<file path="config.mk">
export PLATFORM = asap7
export DESIGN_NAME = seq_addsub
export DESIGN_NICKNAME = d
export VERILOG_FILES = /design/src/rtl/seq_addsub.sv
export SDC_FILE = /design/constraint.sdc
export NUM_CORES = 1
export LEC_CHECK = 0
export BUFFER_PORTS_ARGS = -buffer_cell BUFx2_ASAP7_75t_R
export CAP_MARGIN = 15
export CORE_ASPECT_RATIO = 1.5
export CORE_MARGIN = 2.5
export CORE_UTILIZATION = 39
export CORNER = TC
export CTS_CLUSTER_SIZE = 16
export DETAILED_ROUTE_END_ITERATION = 16
export PLACE_DENSITY = 0.74
export SYNTH_ARGS = -nofsm -noshare
export SYNTH_HDL_FRONTEND = slang
export SYNTH_SLANG_ARGS = --single-unit
</file>
<file path="constraint.sdc">
# times in ps, capacitances in fF
create_clock -name clk -period 270 [get_ports clk]
set_input_delay 40.5 -clock clk [delete_from_list [all_inputs] [get_ports clk]]
set_output_delay 40.5 -clock clk [all_outputs]
set_load 2 [all_outputs]
</file>
<file path="src/rtl/seq_addsub.sv">
// Multi-cycle WIDTH-bit adder/subtractor: one CHUNK-bit slice per clock through a stored carry.
// Optional signed-overflow output enabled by defining SEQ_ADDSUB_OVF_EN.
module seq_addsub_chunk #(
  parameter int CHUNK = 4
) (
  input  logic [CHUNK-1:0] a,
  input  logic [CHUNK-1:0] b,
  input  logic             ci,
  output logic [CHUNK-1:0] s,
  output logic             co
);
  assign {co, s} = {1'b0, a} + {1'b0, b} + {{CHUNK{1'b0}}, ci};
endmodule

module seq_addsub #(
  parameter int WIDTH = 8,
  parameter int CHUNK = 4
) (
  input  logic             clk,
  input  logic             rst_n,
  input  logic             start,
  input  logic [WIDTH-1:0] a,
  input  logic [WIDTH-1:0] b,
  input  logic             c0,
  input  logic             sub,
  output logic             busy,
  output logic             done,
  output logic [WIDTH-1:0] s,
  output logic             cout
`ifdef SEQ_ADDSUB_OVF_EN
  ,output logic            ovf
`endif
);
  localparam int N  = WIDTH / CHUNK;
  localparam int CW = (N > 1) ? $clog2(N) : 1;
  localparam logic [CW-1:0] LAST = CW'(N - 1);

  typedef enum logic [1:0] {IDLE, BUSY, DONE} state_t;

  state_t           state_q, state_d;
  logic [WIDTH-1:0] a_q, a_d, b_q, b_d, acc_q, acc_d, s_q, s_d;
  logic             carry_q, carry_d, cout_q, cout_d;
  logic [CW-1:0]    cnt_q, cnt_d;
  logic [CHUNK-1:0] slice_s;
  logic             slice_co;
  logic [WIDTH-1:0] a_shift, b_shift, acc_shift;
`ifdef SEQ_ADDSUB_OVF_EN
  logic             ovf_q, ovf_d;
`endif

  // Operands shift right so the active slice is always the low CHUNK bits;
  // the accumulator fills from the top, landing slice 0 at bit 0 after N steps.
  generate
    if (N == 1) begin : g_one
      assign a_shift   = '0;
      assign b_shift   = '0;
      assign acc_shift = slice_s;
    end else begin : g_multi
      assign a_shift   = {{CHUNK{1'b0}}, a_q[WIDTH-1:CHUNK]};
      assign b_shift   = {{CHUNK{1'b0}}, b_q[WIDTH-1:CHUNK]};
      assign acc_shift = {slice_s, acc_q[WIDTH-1:CHUNK]};
    end
  endgenerate

  seq_addsub_chunk #(.CHUNK(CHUNK)) u_chunk (
    .a  (a_q[CHUNK-1:0]),
    .b  (b_q[CHUNK-1:0]),
    .ci (carry_q),
    .s  (slice_s),
    .co (slice_co)
  );

  always_comb begin
    state_d = state_q;
    a_d     = a_q;
    b_d     = b_q;
    acc_d   = acc_q;
    carry_d = carry_q;
    cnt_d   = cnt_q;
    s_d     = s_q;
    cout_d  = cout_q;
`ifdef SEQ_ADDSUB_OVF_EN
    ovf_d   = ovf_q;
`endif
    case (state_q)
      IDLE: begin
        if (start) begin
          a_d     = a;
          b_d     = sub ? ~b : b;
          carry_d = sub ? ~c0 : c0;
          cnt_d   = '0;
          state_d = BUSY;
        end
      end
      BUSY: begin
        a_d     = a_shift;
        b_d     = b_shift;
        acc_d   = acc_shift;
        carry_d = slice_co;
        cnt_d   = cnt_q + 1'b1;
        if (cnt_q == LAST) begin
          state_d = DONE;
          s_d     = acc_shift;
          cout_d  = slice_co;
`ifdef SEQ_ADDSUB_OVF_EN
          // carry into the MSB is recovered as a ^ b ^ sum at that bit
          ovf_d   = a_q[CHUNK-1] ^ b_q[CHUNK-1] ^ slice_s[CHUNK-1] ^ slice_co;
`endif
        end
      end
      DONE:    state_d = IDLE;
      default: state_d = IDLE;
    endcase
  end

  always_ff @(posedge clk or negedge rst_n) begin
    if (!rst_n) begin
      state_q <= IDLE;
      a_q     <= '0;
      b_q     <= '0;
      acc_q   <= '0;
      carry_q <= 1'b0;
      cnt_q   <= '0;
      s_q     <= '0;
      cout_q  <= 1'b0;
`ifdef SEQ_ADDSUB_OVF_EN
      ovf_q   <= 1'b0;
`endif
    end else begin
      state_q <= state_d;
      a_q     <= a_d;
      b_q     <= b_d;
      acc_q   <= acc_d;
      carry_q <= carry_d;
      cnt_q   <= cnt_d;
      s_q     <= s_d;
      cout_q  <= cout_d;
`ifdef SEQ_ADDSUB_OVF_EN
      ovf_q   <= ovf_d;
`endif
    end
  end

  assign busy = (state_q == BUSY);
  assign done = (state_q == DONE);
  assign s    = s_q;
  assign cout = cout_q;
`ifdef SEQ_ADDSUB_OVF_EN
  assign ovf  = ovf_q;
`endif
endmodule

</file>
After elaboration in Yosys (flattened, before gate mapping) --
Index checks and enable logic that the tools add are counted.
Word-level totals: input bits 21, output and inout bits 11, logic and storage cells 35, bits in registers 37
Cells by class: reduce and logical (&&, ||, !) cells 5, $add $sub $neg 3, mux-type cells 13, bitwise operators 2, eq/ne operators 4
Operators by type and width (number):
- one-hot mux 8 bit (2 select lines) | 2
- 2-to-1 mux 8 bit | 3
- inverter 8 bit | 1
- AND reduction 2 bit | 3
- adder 4 x 4 -> 5 bit | 1
- adder 5 x 1 -> 5 bit | 1
- 2-to-1 mux 2 bit | 2
- one-hot mux 1 bit (2 select lines) | 2
- one-hot mux 2 bit (2 select lines) | 1
- 2-to-1 mux 1 bit | 3
- equality test 2 x 1 -> 1 bit, second input constant | 1
- equality test 2 bit, second input constant | 1
- zero test 2 bit | 1
- inequality test 2 x 1 -> 1 bit, second input constant | 1
- inequality test 2 bit, second input constant | 1
- nonzero test 2 bit | 1
- adder 1 bit, second input constant | 1
- inverter 1 bit | 1

Depth between registers and ports, before layout --
Gate-level depths: netlist of run 1.
depth after elaboration 4, depth in mapped cells 8, depth with buffers taken out 8

Cells and area by module --
Synthesis of run 1 repeated with hierarchy kept, for this count alone.
Unflattened totals: cells, all modules 166, area, all modules 25.457 sq um
By module, submodules not included:
- seq_addsub | instances 1, area an instance 23.663 sq um, cells an instance 152, seq. area each 12.510 sq um
- seq_addsub_chunk | instances 1, area an instance 1.793 sq um, cells an instance 14, seq. area each 0.000 sq um

Worst setup path after synthesis of run 1 --
OpenSTA, ideal clock, no wires.
path type reg2reg, start register b_q[0], end register acc_q[7], buffers on the path 0, slack -33.4 ps, required time 242.1 ps, clock period less this slack 303.4 ps, data arrival time 275.5 ps, cell stages (with the launch flop) 9, library setup time 27.9 ps, cell sequence DFFASRHQNx1 -> INVx1 -> FAx1 -> INVx1 -> FAx1 -> FAx1 -> XNOR2x2 -> XNOR2x2 -> OAI21x1
Between the ends: longest elaborated chain between the ends 2
RTL lines:
- start: declaration | line 41 | logic [WIDTH-1:0] a_q, a_d, b_q, b_d, acc_q, acc_d, s_q, s_d;
- start signal: assignment | line 120 | b_q <= '0;
- start signal: assignment | line 132 | b_q <= b_d;
- adder 4 x 4 -> 5 bit | line 12 | assign {co, s} = {1'b0, a} + {1'b0, b} + {{CHUNK{1'b0}}, ci};
- adder 5 x 1 -> 5 bit | line 12
- end signal: assignment | line 121 | acc_q <= '0;
- end signal: assignment | line 133 | acc_q <= acc_d;
- end: declaration | line 41
Every way passes these cells. A chain may end at the register's enable or synchronous reset.

Worst setup path after layout of run 1 --
start register a_q[0], end register acc_q[7]
Between the ends: longest elaborated chain between the ends 2
RTL lines:
- start: declaration | line 41
- start signal: assignment | line 119 | a_q <= '0;
- start signal: assignment | line 131 | a_q <= a_d;
- adder 4 x 4 -> 5 bit | line 12
- adder 5 x 1 -> 5 bit | line 12
Every way passes these cells.

==> results of run 1 <==
power groups by stage:
| stage | combinational, mW | sequential (mW) | clock (mW) |
|---|---|---|---|
| 2_1_floorplan | 0.331 | 0.281 | 0 |
| 3_3_place_gp | 0.383 | 0.287 | 0 |
| 3_5_place_dp | 0.388 | 0.288 | 0 |
| 4_1_cts | 0.392 | 0.284 | 0.0755 |
| 5_1_grt | 0.413 | 0.288 | 0.0789 |
| 6_report | 0.389 | 0.284 | 0.0745 |
through the flow:
stage / area [um2] / utilization, % / TNS, ps / worst slack (ps) / power [mW]
after floorplan: 26.56 / - / -92.62 / -33.11 / 0.6122
after global placement: 30.40 / 49.64 / -31.44 / -13.81 / 0.6707
after detailed placement: 30.40 / 49.64 / -50.33 / -21.07 / 0.6762
after CTS: 31.08 / 50.76 / -49.40 / -18.80 / 0.7511
after global routing: 31.10 / 50.79 / -99.16 / -29.56 / 0.7797
final: 31.10 / 50.79 / -53.65 / -18.99 / 0.7470
area by class of cell:
cell class	count	area, um2
tie	33	1.443
inverter	34	1.604
fill	325	30.14
clock buffer	8	0.5832
timing repair buffer	38	2.872
tap	70	2.041
multi-input combinational	83	10.05
sequential	33	12.51
worst paths after layout:
kind | from | to | cells after the start
setup / recovery | a_q[0] | acc_q[7] | 8
hold / removal | a[5] | a_q[5] | 2
setup reg to reg | a_q[0] | acc_q[7] | 8
hold reg to reg | s[0] | s[0] | 1
max in group asynchronous | rst_n | a_q[4] | 1
min in group asynchronous | rst_n | s[2] | 1
kinds of logic after synthesis:
family / count (synthesis)
fa+ha+maj: 5
other cells: 1
flops: 33
buf+inv: 44
xor+xnor: 11
simple gates: 19
compound gates: 48
per-layer routing:
layer  global-route usage (%)  vias to the layer above  wire (um)
M5                      1.151                        0         18
M3                      6.862                       65        241
M4                      2.262                       14         52
M6                          0                        0          0
M2                      6.151                      890        161
M1                          -                      633          -
M7                          0                        -          0
cell usage in the layout (no fill, tap or decap):
master       instances
AND2x2               2
AND3x1               7
AND3x2               1
AND4x1               6
AO21x1              13
AO221x1              2
AO22x1              12
AO32x1               4
AOI21x1             10
BUFx2               39
BUFx3                7
DFFASRHQNx1         33
FAx1                 3
INVx1               29
INVx2                3
INVx3                1
INVx4                1
MAJx2                2
NAND2x1              1
OA211x2              1
OA21x2               2
OA31x2               2
OAI21x1              2
OR3x1                1
OR4x1                1
TIEHIx1             33
XNOR2x2              2
XOR2x2               9
state kept, by name, summed over array words and instances, names as in the netlist:
name and count:
s 8, carry_q 1, cnt_q 1, acc_q 4
a_q 8, b_q 8, cout 1, state_q 2
repair_timing:
| item | in CTS | in global routing |
|---|---|---|
| setup buffers | 1 | 0 |
| pin swaps | 5 | 0 |
| cloned | 0 | 0 |
| endpoints found under the setup margin | 4 | 6 |
| gates resized for setup | 1 | 1 |
==> flow_summary.toml, run 1 <==
[status]
status = "finished with violations"
failed_checks = "negative setup slack"

[routing]
num_vias = 1602
routed_wl_um = 474
drc = 0
wl_per_cell_um = 1.585
drtIter0Drc = 79
vias_per_cell = 5.358
ant_nets = 0
drt_first_pass_iters = 4

[clock_network]
clock_path_buffers = 2
htreeDepth = 2
cts_root_buf = "BUFx2"
clk_latency_ps = 50
tritoncts = "done"
cts_hold_buf = 0
cts_made_buffers = 5
cts.sink_count = 33
cts.reportedPaths.clkPinSlew_ps = 29

[sta]
finalCritPeriodShare_pct = 107.0
fin_ws_ps = -18.99
fmax_ghz = 3.460
worst_pin_slew_ps = 143.6
fin_crit_ps = 289.0
rsz0062_at_grt = "true"
setup_viol_count_final = 4
skew_ps = 4.137
hold_viol = 0
drv_slew = 0
slew-limit-headroom_pct = 55.12
hold_slack_ps = 6.483

[die]
dieArea_um2 = 171.4
rows = 35
start_util_pct = 41.07
core_area_um2 = 61.24
die_h_um = 14.83
die-width_um = 11.56
io_pins = 32

[logic_synthesis]
netlist_area_um2 = 25.15
synth_comb_area_leader = "compound AO/OA/AOI/OAI gates"
postSynthAreaPerCell_um2 = 0.1562
synth_xor_area_share_pct = 7.014
synthArstFlopShare_pct = 100.0
yosys_warnings = 1
yosysSeqAreaShare_pct = 49.74
synth_compound_area_share_pct = 22.38
synth_cells = 161
synth.top_cell.area_share_pct = 49.74
ys_seq_elements = 33
synthSimpleGateAreaFrac_pct = 7.072
yosysMostFrequentCell = "DFFASRHQNx1"
yosys.area.top_type = "DFFASRHQNx1"
synth_ff_type = "DFFASRHQNx1"
ys_top_cells_by_area = "DFFASRHQNx1 50%, AO22x1 6.3%, XOR2x2 5.7%"
synthAdderAreaFrac_pct = 3.478
yosysUniqueCellTypes = 28
synth_commonest_cells = "33 x DFFASRHQNx1, 32 x INVx1, 13 x AO21x1, 12 x AO22x1, 10 x AOI21x1"

[worst_setup_path]
path_class = "reg2reg"
reg2reg_slack_ps = -19
critPathTopFamily = "adder cells"
worst_path_most_repeated_cell = "FAx1"
critical_path_arrival_ps = 321
cp-end-kind = "flop"
critPathSlowestCell = "DFFASRHQNx1"
path_max_fanout = 2
critPathLaunchType = "flop"
crit_buf_inv = 2
cp.required_ps = 302
crit_path_cell_trace = "INVx2 -> FAx1 -> INVx1 -> FAx1 -> FAx1 -> XNOR2x2 -> XNOR2x2 -> OAI21x1"
cpPeakStageDelay_ps = 63

[pwr]
p_per_area_nw_per_um2 = 24020
comb_power_share_pct = 52.1
ir_worst_vdd_v = 0.004110
p_leak_nw = 17.74
switchingPower_uw = 298.1
swShare_pct = 39.91
power.internal_uw = 448.8
seq_power_share_pct = 38.0
p_clk_share_pct = 10.0

[global_route]
grt_pass1_wl_um = 762
grt_max_degree = 34
overflow = 0
grt_pass1_vias = 1566
grtUsageTotal_pct = 3.360

[min_path]
holdCritPathClass = "in2reg"

[placement]
hpwlAfterDp_um = 369.9
portBuffers = 31
dp_cells = 290
gp_congestion = 0.4924

[final_layout]
drive_gt1_share_pct = 31.44
antenna_cells = 0
area_delta_synth_final_pct = 23.65
fin_nets = 252
final_cells = 299

[flow_run]
drv_cap = 0
No activity file was read; power rests on OpenSTA's default activity.
==> run 2: changes to the inputs <==
--- a/config.mk
+++ b/config.mk
@@ -7,7 +7,6 @@
 export LEC_CHECK = 0
 export BUFFER_PORTS_ARGS = -buffer_cell BUFx2_ASAP7_75t_R
 export CAP_MARGIN = 15
-export CORE_ASPECT_RATIO = 1.5
 export CORE_MARGIN = 2.5
 export CORE_UTILIZATION = 39
 export CORNER = TC
==> constraint.sdc (replaced) <==
# times in ps, capacitances in fF
create_clock -name clk -period 260 [get_ports clk]
set_input_delay 39 -clock clk [delete_from_list [all_inputs] [get_ports clk]]
set_output_delay 39 -clock clk [all_outputs]
set_load 2 [all_outputs]
==> run 2 against run 1 <==
  * Setup slack lost 4.0 ps
  * Via count grew 4.9%
  * Critical path type unchanged
  * Cell count shrank 2.7%
  * Register-to-register slack lost 4 ps
  * First-iteration DRC count shrank 28%
  * The flow still finishes with violations (negative setup slack)
  * Clock-buffer cell count is the same
  * Combinational power grew 6.2%
  * Highest routed layer unchanged
  * Sequential cell count is the same
  * Non-clock buffer count grew 4
  * Sequential share of layout area is essentially flat
  * Clock power grew 4.0%
==> flow_summary.toml, run 2 (same netlist as run 1, synthesis figures left out) <==
[worst_setup_path]
rr_endpoint = "acc_q[7]"
critPathTopFamily = "adder cells"
path_class = "reg2reg"
endpoint = "acc_q[7]"
worst_path_most_repeated_cell = "FAx1"
crit_start = "a_q[0]"
rr_startpoint = "a_q[0]"
cp.required_ps = 294
critPathLaunchType = "flop"
worstSetupPathDepth = 8
critical_path_arrival_ps = 317
reg2reg_slack_ps = -23
cp-end-kind = "flop"
cpPeakStageDelay_ps = 62
path_max_fanout = 2
crit_buf_inv = 2
critPathSlowestCell = "DFFASRHQNx1"
reg2reg_depth = 8
crit_path_cell_trace = "INVx2 -> FAx1 -> INVx1 -> FAx1 -> FAx1 -> XNOR2x2 -> XNOR2x2 -> OAI21x1"

[routing]
drc = 0
routed_wl_um = 482
wl_m4_um = 57
wl_m2_um = 186
wl_per_cell_um = 1.656
num_vias = 1681
drtIter0Drc = 57
dr.max_layer_used = "M5"
wl_m3_um = 223
drt_first_pass_iters = 2
vias_per_cell = 5.777
ant_nets = 0

[global_route]
grtUsageTotal_pct = 3.500
overflow = 0
grt_max_degree = 34
grt_pass1_wl_um = 752
grt_pass1_vias = 1588

[clock_network]
cts_made_buffers = 5
cts.sink_count = 33
htreeDepth = 2
clock_path_buffers = 2
cts.reportedPaths.clkPinSlew_ps = 29
cts_root_buf = "BUFx2"
tritoncts = "done"
clk_latency_ps = 51
cts_hold_buf = 0

[die]
io_pins = 32
die-width_um = 13.03
start_util_pct = 40.19
core_area_um2 = 62.58
dieArea_um2 = 169.8
die_h_um = 13.03
rows = 29

[sta]
fin_ws_ps = -22.95
fin_crit_ps = 282.9
fmax_ghz = 3.534
finalCritPeriodShare_pct = 108.8
rsz0062_at_grt = "true"
skew_ps = 5.140
hold_viol = 0
worst_pin_slew_ps = 145.3
fin_tns_setup_ps = -76.33
drv_slew = 0
slew-limit-headroom_pct = 54.59
setup_viol_count_final = 5

[min_path]
holdCritPathClass = "in2reg"
min-delay-start = "a[5]"

[final_layout]
seq_area_um2 = 12.51
antenna_cells = 0
layout_commonest_cell = "BUFx2"
multi_input_area_um2 = 10.05
area_delta_synth_final_pct = 23.59
fin_nets = 256
drive_gt1_share_pct = 32.19
fillers = 332
final_cell_mix = "39 x BUFx2, 33 x DFFASRHQNx1, 33 x TIEHIx1"

[pwr]
p_clk_share_pct = 9.9
seq_power_share_pct = 37.5
comb_power_share_pct = 52.6
p_leak_nw = 18.24
power.internal_uw = 476.1
switchingPower_uw = 309.2
total_power_uw = 785.3
p_per_area_nw_per_um2 = 25260
ir_worst_vdd_v = 0.004299
swShare_pct = 39.37

[status]
failed_checks = "negative setup slack"
status = "finished with violations"

[placement]
portBuffers = 31
gp_congestion = 0.5347
hpwlAfterDp_um = 380.2

[flow_run]
drv_cap = 0
-- run 2: changes by cell type in the layout (fill, tap and decap cells not counted) --
cell / change
INVx2: -1
BUFx3: +4
INVx1: +1
-- run 2: stage by stage --
stage          instance area, um2  util, %  setup WS (ps)  cells  hold slack, ps
5_1_grt                     31.08    49.67         -36.50    291           2.776
3_5_place_dp                30.31    48.44         -28.84    281           58.41
6_report                    31.08    49.67         -22.95    291           5.920
3_3_place_gp                30.31    48.44         -23.05    281           57.94
4_1_cts                     31.00    49.53         -24.93    290           5.086
2_1_floorplan               26.56        -         -43.11    193           17.84
-- run 2: worst register-to-register path, stage delays in order (launching register included) --
cell,delay (ps)
DFFASRHQNx1,62
INVx2,13
FAx1,23
INVx1,17
FAx1,36
FAx1,31
XNOR2x2,35
XNOR2x2,38
OAI21x1,13
-- run 2: repair_timing --
action / 4_1_cts / 5_1_grt
gates resized for setup: 1 / 0
setup buffers: 2 / 2
pin swaps: 4 / 1
endpoints found under the setup margin: 6 / 7
-- run 2: power by group through the flow --
| stage | registers [mW] | clock network, mW | logic, mW |
|---|---|---|---|
| after floorplan | 0.292 | 0 | 0.344 |
| after global placement | 0.300 | 0 | 0.405 |
| after detailed placement | 0.302 | 0 | 0.408 |
| after CTS | 0.298 | 0.0785 | 0.412 |
| after global routing | 0.300 | 0.0821 | 0.438 |
| final | 0.294 | 0.0775 | 0.413 |
-- run 2: final cells by class --
class | instances | area share, %
clock buffers | 8 | 1.876
inverters | 34 | 5.113
multi-input cells | 83 | 32.32
flip-flops and latches | 33 | 40.24
well taps | 58 | 5.441
tie cells | 33 | 4.644
repair buffers | 42 | 10.37
-- run 2: per-layer routing --
layer	global-route usage (%)	vias to the layer above
M7	0	-
M6	0	0
M5	1.045	0
M4	2.360	18
M3	6.443	89
M2	7.350	934
M1	-	640
-- run 2: worst min-delay path by stage --
stage,cells past startpoint,end,slack (ps)
2_1_floorplan,0,a_q[0],18
3_3_place_gp,1,s[1],58
3_5_place_dp,1,s[4],58
4_1_cts,2,a_q[5],5
5_1_grt,2,a_q[5],3
6_report,2,a_q[5],6
==> run 3: changes to the inputs <==
--- a/config.mk
+++ b/config.mk
@@ -5,7 +5,7 @@
 export SDC_FILE = /design/constraint.sdc
 export NUM_CORES = 1
 export LEC_CHECK = 0
-export BUFFER_PORTS_ARGS = -buffer_cell BUFx2_ASAP7_75t_R
+export BUFFER_PORTS_ARGS = -buffer_cell BUFx4_ASAP7_75t_R
 export CAP_MARGIN = 15
 export CORE_MARGIN = 2.5
 export CORE_UTILIZATION = 39
==> run 3 against run 2 <==
  * The flow still finishes with violations (negative setup slack)
  * Via count decreased by 1.8%
  * Register-to-register slack about the same
  * Total power increased by 5.9%
  * Core utilization increased by 2.0 points
  * Global-route usage about the same
  * Clock skew decreased by 0.54 ps
  * Sequential power about the same
  * Die area unchanged
  * Wire length decreased by 2.5%
  * Setup slack improved by 0.29 ps
==> flow_summary.toml, run 3 (same netlist as run 1, synthesis figures left out) <==
[status]
status = "finished with violations"
failed_checks = "negative setup slack"

[placement]
portBuffers = 31
hpwlAfterDp_um = 370.2
gp_congestion = 0.5361

[sta]
skew_ps = 4.604
finalCritPeriodShare_pct = 108.7
fmax_ghz = 3.538
fin_ws_ps = -22.66
setup_viol_count_final = 4
hold_viol = 0
drv_slew = 0
rsz0062_at_grt = "true"
worst_pin_slew_ps = 108.0
slew-limit-headroom_pct = 66.25
fin_crit_ps = 282.7

[die]
io_pins = 32
core_area_um2 = 62.58
dieArea_um2 = 169.8
die_h_um = 13.03
start_util_pct = 40.19
die-width_um = 13.03
rows = 29

[final_layout]
final_cell_mix = "33 x DFFASRHQNx1, 33 x TIEHIx1, 31 x BUFx4"
drive_gt1_share_pct = 32.91
fin_nets = 257
fin_util_pct = 51.70
area_delta_synth_final_pct = 28.64
antenna_cells = 0

[routing]
drc = 0
routed_wl_um = 470
drtIter0Drc = 42
wl_per_cell_um = 1.610
vias_per_cell = 5.654
num_vias = 1651
wl_m2_um = 184
ant_nets = 0
wl_m3_um = 211
wl_m4_um = 60
drt_first_pass_iters = 4

[clock_network]
cts.sink_count = 33
cts_made_buffers = 5
cts.reportedPaths.clkPinSlew_ps = 31
clk_latency_ps = 52
tritoncts = "done"
cts_root_buf = "BUFx2"
htreeDepth = 2
clock_path_buffers = 2

[worst_setup_path]
cp.required_ps = 296
crit_buf_inv = 2
path_max_fanout = 2
path_class = "reg2reg"
critPathLaunchType = "flop"
worst_path_most_repeated_cell = "FAx1"
critical_path_arrival_ps = 318
critPathSlowestCell = "DFFASRHQNx1"
critPathTopFamily = "adder cells"
cpPeakStageDelay_ps = 63
cp-end-kind = "flop"
crit_path_cell_trace = "INVx2 -> FAx1 -> INVx1 -> FAx1 -> FAx1 -> XNOR2x2 -> XNOR2x2 -> AOI21x1"

[global_route]
overflow = 0
grt_pass1_wl_um = 759
grtUsageTotal_pct = 3.542
grt_pass1_vias = 1527
grt_max_degree = 34

[pwr]
ir_worst_vdd_v = 0.004788
p_leak_nw = 20.49
total_power_uw = 831.9
p_per_area_nw_per_um2 = 25710

[min_path]
holdCritPathClass = "in2async"

[flow_run]
drv_cap = 0
## run 3: changes by cell type in the layout (fill, tap and decap cells not counted)
cell / change
INVx2: +1
INVx1: -1
BUFx4: +31
BUFx2: -33
INVx4: +1
BUFx10: +2
## run 3: cell type report
type	count	area, um2
Fill cell	329	30.22
Sequential cell	33	12.51
Multi-Input combinational cell	83	10.05
Timing Repair Buffer	43	4.199
Tap cell	58	1.691
Inverter	34	1.604
Tie cell	33	1.443
Clock buffer	7	0.7727
Clock inverter	1	0.08748
## run 3: timing repair
item,4_1_cts,5_1_grt
hold buffers,1,0
endpoints found under the setup margin,7,7
gates cloned,0,0
setup buffers,3,0
gates resized for setup,1,1
pin swaps,6,0
endpoints found under the hold margin,33,0
## run 3: worst reg2reg max path, stage delays in order (launching register included)
cell,delay [ps]
DFFASRHQNx1,63
INVx2,13
FAx1,23
INVx1,17
FAx1,35
FAx1,31
XNOR2x2,35
XNOR2x2,37
AOI21x1,13
## run 3: per-layer routing
layer	global-route usage, %	part of all wire [%]
M3	6.064	45
M2	7.749	39
M5	1.191	2.8
M7	0	0
M4	2.503	13
M6	0	0
## run 3: through the flow
stage               instances  TNS (ps)  setup slack [ps]  area [um2]  hold slack (ps)
floorplan                 193    -132.6            -43.11       26.56            17.84
global route              292    -136.2            -33.67       32.35            6.488
detailed placement        281    -93.03            -26.46       31.22            57.69
global placement          281    -70.81            -23.21       31.22            57.55
finish                    292    -72.81            -22.66       32.35            5.513
CTS                       292    -80.58            -24.65       32.34            9.558
## run 3: final timing paths
check                      startpoint  endpoint  slack [ps]  cells after the start
setup reg to reg               a_q[0]      s[7]         -23                      8
min in group clk                 a[5]    a_q[5]          10                      2
setup / recovery               a_q[0]      s[7]         -23                      8
hold / removal                  rst_n      cout           6                      2
hold reg to reg                  s[1]      s[1]          56                      1
max in group asynchronous       rst_n    b_q[1]         220                      2
## run 3: where the power goes
part | leakage [nW] | switching [mW] | internal, mW
registers | 5.60 | 0.0474 | 0.247
logic | 13.8 | 0.215 | 0.216
clock network | 1.06 | 0.0524 | 0.0534
total | 20.5 | 0.315 | 0.517
